`src/rtl/cpu_path_receiver.sv`:
```
// Snoops CPU data-bus stores into a reserved window, latches the Dijkstra path on CPU_stop and
// serves it node by node. Define PATH_REVERSE_EN to serve the buffer end-first.
module cpu_path_receiver #(
  parameter logic [31:0] PATH_BASE_ADDR = 32'h0000_0100,
  parameter logic [31:0] LEN_ADDR       = 32'h0000_00FC,
  parameter int unsigned DEPTH          = 32,
  parameter int unsigned NODE_W         = 5
) (
  input  logic              clk_50M,
  input  logic              reset,
  input  logic              CPU_MemWrite,
  input  logic [31:0]       CPU_DataAdr,
  input  logic [31:0]       CPU_WriteData,
  input  logic              CPU_stop,
  input  logic              path_clear,
  input  logic              node_changed,
  output logic [NODE_W-1:0] next_node,
  output logic              path_valid,
  output logic [5:0]        path_len,
  output logic [4:0]        path_index,
  output logic              path_done,
  output logic              addr_err
);

  localparam int unsigned IdxW     = (DEPTH > 1) ? $clog2(DEPTH) : 1;
  localparam logic [31:0] DepthW   = 32'(DEPTH);
  localparam logic [29:0] BaseWord = PATH_BASE_ADDR[31:2];
  localparam logic [29:0] LenWord  = LEN_ADDR[31:2];

  localparam logic [1:0] IDLE    = 2'd0;
  localparam logic [1:0] CAPTURE = 2'd1;
  localparam logic [1:0] SERVE   = 2'd2;
  localparam logic [1:0] DONE    = 2'd3;

  logic [1:0]        state_q, state_d;
  logic              stop_q;
  logic [5:0]        len_q, len_d;
  logic [4:0]        idx_q, idx_d;
  logic [NODE_W-1:0] node_q, node_d;
  logic              valid_q, valid_d;
  logic              done_q, done_d;
  logic              err_q, err_d;

  logic [NODE_W-1:0] node_mem [DEPTH];

  logic [29:0]     word, off;
  logic            capture_en, hit_len, hit_buf, hit_err, stop_edge;
  logic [IdxW-1:0] wr_slot, rd_slot;
  logic            unused_addr_lsbs;

  // Byte offsets select the same word.
  assign unused_addr_lsbs = ^CPU_DataAdr[1:0];
  assign word       = CPU_DataAdr[31:2];
  assign off        = word - BaseWord;
  assign capture_en = CPU_MemWrite && (state_q == CAPTURE) && !path_clear;
  assign hit_len    = capture_en && (word == LenWord);
  assign hit_buf    = capture_en && (word >= BaseWord) && ({2'b00, off} < DepthW);
  assign hit_err    = capture_en && (word >= BaseWord) && ({2'b00, off} >= DepthW) &&
                      ({2'b00, off} < 32'd32);
  assign wr_slot    = off[IdxW-1:0];
  assign stop_edge  = CPU_stop & ~stop_q;

  always_comb begin
    state_d = state_q;
    len_d   = len_q;
    idx_d   = idx_q;
    node_d  = node_q;
    valid_d = valid_q;
    done_d  = done_q;
    err_d   = err_q;
    rd_slot = '0;
    if (path_clear) begin
      state_d = CAPTURE;
      len_d   = 6'd0;
      idx_d   = 5'd0;
      node_d  = '0;
      valid_d = 1'b0;
      done_d  = 1'b0;
      err_d   = 1'b0;
    end else begin
      case (state_q)
        CAPTURE: begin
          if (hit_len) begin
            if (CPU_WriteData > DepthW) begin
              len_d = DepthW[5:0];
              err_d = 1'b1;
            end else begin
              len_d = CPU_WriteData[5:0];
            end
          end
          if (hit_err) err_d = 1'b1;
          if (stop_edge) begin
            if (len_d == 6'd0) begin
              state_d = DONE;
              done_d  = 1'b1;
            end else begin
              state_d = SERVE;
              valid_d = 1'b1;
`ifdef PATH_REVERSE_EN
              idx_d = 5'(len_d - 6'd1);
`else
              idx_d = 5'd0;
`endif
              rd_slot = idx_d[IdxW-1:0];
              // Forward a store landing in the first-served slot on the stop edge itself.
              node_d  = (hit_buf && (wr_slot == rd_slot)) ? CPU_WriteData[NODE_W-1:0]
                                                          : node_mem[rd_slot];
            end
          end
        end
        SERVE: begin
          if (node_changed) begin
`ifdef PATH_REVERSE_EN
            if (idx_q == 5'd0) begin
              state_d = DONE;
              valid_d = 1'b0;
              done_d  = 1'b1;
            end else begin
              idx_d   = idx_q - 5'd1;
              rd_slot = idx_d[IdxW-1:0];
              node_d  = node_mem[rd_slot];
            end
`else
            if ({1'b0, idx_q} == len_q - 6'd1) begin
              state_d = DONE;
              valid_d = 1'b0;
              done_d  = 1'b1;
            end else begin
              idx_d   = idx_q + 5'd1;
              rd_slot = idx_d[IdxW-1:0];
              node_d  = node_mem[rd_slot];
            end
`endif
          end
        end
        default: ;
      endcase
    end
  end

  always_ff @(posedge clk_50M or posedge reset) begin
    if (reset) begin
      state_q <= IDLE;
      stop_q  <= 1'b0;
      len_q   <= 6'd0;
      idx_q   <= 5'd0;
      node_q  <= '0;
      valid_q <= 1'b0;
      done_q  <= 1'b0;
      err_q   <= 1'b0;
    end else begin
      state_q <= state_d;
      stop_q  <= CPU_stop;
      len_q   <= len_d;
      idx_q   <= idx_d;
      node_q  <= node_d;
      valid_q <= valid_d;
      done_q  <= done_d;
      err_q   <= err_d;
    end
  end

  always_ff @(posedge clk_50M) begin
    if (hit_buf) node_mem[wr_slot] <= CPU_WriteData[NODE_W-1:0];
  end

  assign next_node  = node_q;
  assign path_valid = valid_q;
  assign path_len   = len_q;
  assign path_index = idx_q;
  assign path_done  = done_q;
  assign addr_err   = err_q;

endmodule

```
`config.mk`:
```
export PLATFORM = asap7
export DESIGN_NAME = cpu_path_receiver
export DESIGN_NICKNAME = d
export VERILOG_FILES = /design/src/rtl/cpu_path_receiver.sv
export SDC_FILE = /design/constraint.sdc
export NUM_CORES = 1
export LEC_CHECK = 0
export BUFFER_PORTS_ARGS = -buffer_cell BUFx4_ASAP7_75t_R
export CAP_MARGIN = 10
export CORE_ASPECT_RATIO = 1.75
export CORE_UTILIZATION = 56
export CORNER = BC
export CTS_BUF_LIST = BUFx2_ASAP7_75t_R BUFx4_ASAP7_75t_R BUFx8_ASAP7_75t_R
export CTS_CLUSTER_DIAMETER = 25
export DETAILED_ROUTE_END_ITERATION = 12
export GPL_ROUTABILITY_DRIVEN = 0
export PLACE_DENSITY = 0.81
export SETUP_SLACK_MARGIN = 5.0
export SYNTH_ARGS = -nofsm -noshare
export SYNTH_HDL_FRONTEND = slang
export SYNTH_SLANG_ARGS = --single-unit
```
`constraint.sdc`:
```
# times in ps, capacitances in fF
create_clock -name clk_50M -period 270 [get_ports clk_50M]
set_input_delay 13.5 -clock clk_50M [delete_from_list [all_inputs] [get_ports clk_50M]]
set_output_delay 13.5 -clock clk_50M [all_outputs]
set_load 1 [all_outputs]
```
==> impl_metrics.ini, run 1 <==
[logic_synthesis]
yosysSeqAreaShare_pct = 39.8
yosys_warnings = 1
synth-main-ff-cell = DFFHQNx1
synth.top_cells.by_count = OA21x2 (200), NAND2x1 (184), DFFHQNx1 (160), INVx1 (54), BUFx2 (52)
postSynthCellCount = 1050
synth.distinct_cells = 39
synth_seq_cells = 182
syn_area_per_cell_um2 = 0.132
synth_area_leaders = DFFHQNx1 (34%), OA21x2 (15%), NAND2x1 (12%)
synthArstFlopShare_pct = 12.1
synth_top_area_cell = DFFHQNx1
yosys.area.top_type_share_pct = 33.8
synth_area_um2 = 138
yosysMostFrequentCell = OA21x2

[floorplanning]
die_w_um = 13.9
start_util_pct = 57.0
die_area_um2 = 316
die_h_um = 22.8
rows = 76
core_area_um2 = 243
io_pins = 89

[routing]
vias = 10161
drc = 0
ant_nets = 0
routed_wl_um = 3180
routed_via_density = 7.45
drtIter0Drc = 153
wire_per_inst_um = 2.33
firstDrtPassIters = 3

[clock_network]
cts_buffer_depth = 2
cts_tree = built
root_buffer = BUFx4
cts_max_level = 4
cts.sinks = 182
clk_pin_slew_ps = 16
numCtsBuffers = 17
clkLatencyLatePin_ps = 63

[power_and_ir_drop]
combPwrFrac_pct = 16.6
internal-power_mw = 1.47
total_power_mw = 2.03
ir_worst_vdd_v = 0.00461
p_leak_nw = 120
clkPwrFrac_pct = 34.8
power.density_nw_per_um2 = 12500
share_seq_of_total_power_pct = 48.6
p_switching_mw = 0.555
p_sw_share_pct = 27.4

[sta]
finalCritPeriodShare_pct = 98.8
slew_headroom_pct = 55.5
fin_crit_ps = 267
max_freq_mhz = 3750
drv_slew = 0
tns_ps = 0
skew_ps = 5.95
worst_pin_slew_ps = 142
rsz0062_at_grt = yes
setup_viol = 0
hold_viol = 0

[global_routing]
grt_max_degree = 34
grt_pass1_wl_um = 4900
overflow = 0
grt_use_total_pct = 12.3
grt_pass1_vias = 9662

[critical_path]
crit_fanout = 10
rr_worst_depth = 9
cp-start-kind = flip-flop
cp.arrival_ps = 319
cp-end-kind = flip-flop
criticalPathCategory = flip-flop to flip-flop
worstPathRequired_ps = 323

[placement]
dp_cells = 1309
numPortBuffers = 86
placement.cell_area_um2 = 154
hpwl_um = 2300

[run_status]
status = finished, final reports clean

[job]
max-cap-violations = 0

[finish]
drive_above_1_share_pct = 46.9
area_growth_pct = 17.8
nets = 1268
n_antenna_cell = 0
design_area_um2 = 163
fin_cells = 1363

[hold_path]
min_path_type = input pin to async pin
## sequential cells by signal, indices dropped and copies added (netlist names)
signal      cells
addr_err        1
state_q         2
path_valid      1
path_len        6
next_node       5
path_done       1
node_mem      160
stop_q          1
path_index      5
## layout make-up
| cell class | instances | area, µm² |
|---|---|---|
| Clock inverter | 12 | 0.991 |
| Multi-Input combinational cell | 741 | 78.3 |
| Tie cell | 22 | 0.962 |
| Inverter | 54 | 2.38 |
| Timing Repair Buffer | 180 | 17.6 |
| Fill cell | 1248 | 79.9 |
| Sequential cell | 182 | 55.0 |
| Tap cell | 152 | 4.43 |
| Clock buffer | 20 | 3.12 |
## path summary, 6_finish.rpt
path	from	endpoint	slack (ps)
worst max-delay path	state_q[1]$_DFFE_PP0P_	node_mem[23][3]$_DFFE_PP_	3
worst min register to register	next_node[3]$_DFFE_PP0P_	next_node[3]$_DFFE_PP0P_	39
max in group asynchronous	reset	path_index[2]$_DFFE_PP0P_	241
worst min-delay path	reset	state_q[0]$_DFFE_PP0P_	3
worst max register to register	state_q[1]$_DFFE_PP0P_	node_mem[23][3]$_DFFE_PP_	3
min in group clk_50M	CPU_DataAdr[5]	node_mem[2][0]$_DFFE_PP_	5
## kinds of logic (layout without fill, tap and decap cells)
kind of cell / count (synthesis) / in the layout / share of synthesized area (%)
AO/OA/AOI/OAI: 356 / 356 / 28.3
flip-flops: 182 / 182 / 39.8
AND/OR/NAND/NOR: 368 / 376 / 24.4
other: 1 / 22 / 0.0316
buffers and inverters: 134 / 266 / 6.39
XOR/XNOR: 9 / 9 / 1.04
## worst max-delay path: stages (launching register included)
cell and delay, ps:
DFFASRHQNx1 47, INVx2 7, OR4x1 33, OR5x1 33, AO31x2 21, OR5x2 36
BUFx6f 20, OR2x6 26, NAND2x2 11, OA21x2 16
## per-layer routing
metal | up-vias | global-route usage (%) | wire, µm
M1 | 3951 | - | -
M2 | 5577 | 22.9 | 972
M3 | 558 | 29.2 | 1830
M4 | 75 | 3.26 | 272
M5 | 0 | 3.99 | 104
M6 | 0 | 0 | 0
M7 | - | 0 | 0
## cells in the final DEF, fill, tap and decap left out, types with 22 or more instances in the layout
master / n
DFFHQNx1: 160
NAND2x2: 24
INVx1: 53
OR2x2: 34
BUFx3: 71
BUFx4: 87
DFFASRHQNx1: 22
OA211x2: 29
AO21x1: 41
NAND2x1: 160
OA21x2: 200
TIEHIx1: 22
OR4x1: 26
OR3x1: 40
## what timing repair did
item                                    in CTS  in global routing
setup buffers                                0                  4
endpoints found under the hold margin       36                  1
endpoints found under the setup margin     112                149
gates resized for setup                      8                 38
hold buffers                                 9                  1
pin swaps                                    3                 23
gates cloned                                 0                  8
## stage by stage
step | hold slack [ps] | util, % | setup slack (ps)
6_report | 2.74 | 67.1 | 3.26
4_1_cts | 1.44 | 65.5 | 0.461
3_3_place_gp | 20.6 | 63.3 | -23.5
3_5_place_dp | 20.6 | 63.3 | -25.4
5_1_grt | 1.17 | 67.1 | 0.201
2_1_floorplan | 3.53 | - | -12.6
## power groups by stage
stage	registers [mW]	logic (mW)	clock network, mW
finish	0.986	0.337	0.707
detailed placement	1.02	0.329	0
CTS	0.987	0.333	0.706
global placement	1.02	0.328	0
global route	0.986	0.348	0.734
floorplan	1.02	0.227	0
No activity file was read; power rests on OpenSTA's default activity.
==> inputs of run 2 (changes only) <==
- CORE_UTILIZATION: 56 -> 60
- PLACE_DENSITY: 0.81 -> 0.79
- clock period: 270 -> 280 ps (I/O delays scaled with it)
==> run 2 against run 1 <==
  * Maximum frequency shrank 1.1%
  * Non-clock buffer count decreased by 16
  * Hold slack better by 2.0 ps
  * Largest cell class unchanged
  * Sequential power is 3.5% lower
  * Setup slack improved by 7.1 ps
  * Wire length down 4.9%
  * Clock power is 0.7% higher
  * Final area fell by 3.3%
==> impl_metrics.ini, run 2 (synthesis results as in run 1) <==
[run_status]
status = finished, final reports clean

[sta]
finalCritPeriodShare_pct = 96.3
rsz0062_at_grt = yes
whs_ps = 4.69
hold_viol = 0
slew_headroom_pct = 56.9
drv_slew = 0
fin_crit_ps = 270
max_freq_mhz = 3710
worst_pin_slew_ps = 138
skew_ps = 4.71
setup_viol = 0

[placement]
numPortBuffers = 86
hpwl_um = 2240
placement.cell_area_um2 = 152
dp_cells = 1293

[routing]
drtIter0Drc = 189
vias = 9933
drc = 0
routed_via_density = 7.44
ant_nets = 0
wire_per_inst_um = 2.26
routed_wl_um = 3020
firstDrtPassIters = 4

[global_routing]
grt_pass1_vias = 9374
grt_pass1_wl_um = 4710
overflow = 0
grt_max_degree = 34
grt_use_total_pct = 12.7
m4_usage_pct = 3.55
use_m3_pct = 30.0
grt_use_m2_pct = 24.1
grt.busiest_layer = M3

[finish]
multiInputGateArea_um2 = 74.3
drive_above_1_share_pct = 43.8
top_register = node_mem
n_antenna_cell = 0
design_area_um2 = 157
fin_cells = 1335
final_common_cell = OA21x2
final_cell_mix = OA21x2 (200), NAND2x1 (184), DFFHQNx1 (160)
area_growth_pct = 13.9
seq_area_um2 = 55.0
fillers = 1214
nets = 1244
largest_register_ffs = 160

[critical_path]
path_cells = INVx2 -> OR4x1 -> OR5x1 -> AO31x2 -> OR5x1 -> BUFx6f -> OR2x2 -> NAND2x1 -> OA21x2
crit_buf_inv = 2
cp-start-kind = flip-flop
cp.arrival_ps = 322
crit_fanout = 10
crit_family = simple AND/OR/NAND/NOR gates
cp-end-kind = flip-flop
critPathMaxStageDelay_ps = 46
worstPathRequired_ps = 332
slowest_stage = DFFASRHQNx1
crit_path_frequent_cell = OR5x1
criticalPathCategory = flip-flop to flip-flop

[floorplanning]
die_area_um2 = 297
die_w_um = 13.5
die_h_um = 22.1
io_pins = 89
start_util_pct = 60.7
core_area_um2 = 228
rows = 74

[power_and_ir_drop]
combPwrFrac_pct = 16.2
p_leak_nw = 111
p_switching_mw = 0.529
p_sw_share_pct = 26.7
internal-power_mw = 1.45
share_seq_of_total_power_pct = 48.0
power.density_nw_per_um2 = 12600
clkPwrFrac_pct = 35.9
total_power_mw = 1.98
ir_worst_vdd_v = 0.00470

[clock_network]
cts_resized = 0
clkLatencyLatePin_ps = 61
root_buffer = BUFx4
cts_buffer_depth = 2
cts_tree = built
cts_max_level = 4
numCtsBuffers = 17
clk_pin_slew_ps = 15
cts.sinks = 182

[hold_path]
min_path_type = input pin to flip-flop

[job]
max-cap-violations = 0
[run 2: cell types whose count changed in the layout (fill, tap and decap cells not counted), sizes merged]
| cell | delta |
|---|---|
| OR2 | -8 |
| BUF | -16 |
[run 2: timing repair]
item	CTS	global route
hold buffers	10	0
endpoints found under the hold margin	36	0
setup buffers	1	0
pin swaps	7	0
setup endpoints to repair	1	23
[run 2: worst reg2reg max path: cells and delay by family, from the launching register on]
family | cells | stage delay, ps
AO/OA/AOI/OAI | 2 | 38
AND/OR/NAND/NOR | 5 | 150
buffers and inverters | 2 | 26
flip-flops | 1 | 46
[run 2: final timing paths]
check                                          from                         to  slack (ps)  depth (start not counted)
max                          state_q[1]$_DFFE_PP0P_  node_mem[17][3]$_DFFE_PP_          10                          9
min                                        CPU_stop           stop_q$_DFF_PP0_           5                          5
max reg2reg                  state_q[1]$_DFFE_PP0P_  node_mem[17][3]$_DFFE_PP_          10                          9
min reg2reg                next_node[2]$_DFFE_PP0P_   next_node[2]$_DFFE_PP0P_          40                          1
max in group asynchronous                     reset   next_node[1]$_DFFE_PP0P_         239                          4
min in group asynchronous                     reset    path_len[5]$_DFFE_PP0P_          12                          4
[run 2: metrics by stage]
stage          setup TNS (ps)  setup slack, ps  utilization (%)
2_1_floorplan           -21.5            -3.14                -
3_3_place_gp            -1236            -10.4             66.9
3_5_place_dp            -1402            -12.4             66.9
4_1_cts                     0             11.7             69.2
5_1_grt                     0             3.47             69.2
6_report                    0             10.3             69.2
[run 2: power by group through the flow]
stage,registers [mW],logic (mW),clock network (mW)
finish,0.951,0.321,0.712
global placement,0.985,0.313,0
global route,0.951,0.331,0.738
detailed placement,0.985,0.314,0
CTS,0.952,0.319,0.711
floorplan,0.983,0.219,0
[run 2: metal layers]
layer  wire (µm)  vias to the layer above
M1             -                     3895
M7             0                        -
M6             0                        0
M4           248                       61
M5            83                        0
M3          1720                      486
M2           969                     5491
[run 2: area by class of cell]
| class | instances | share of cell area [%] |
|---|---|---|
| clock inverter | 12 | 0.602 |
| timing repair buffer | 164 | 10.2 |
| tie | 22 | 0.611 |
| tap | 148 | 2.74 |
| multi-input combinational | 733 | 47.2 |
| inverter | 54 | 1.51 |
| sequential | 182 | 34.9 |
| clock buffer | 20 | 2.18 |
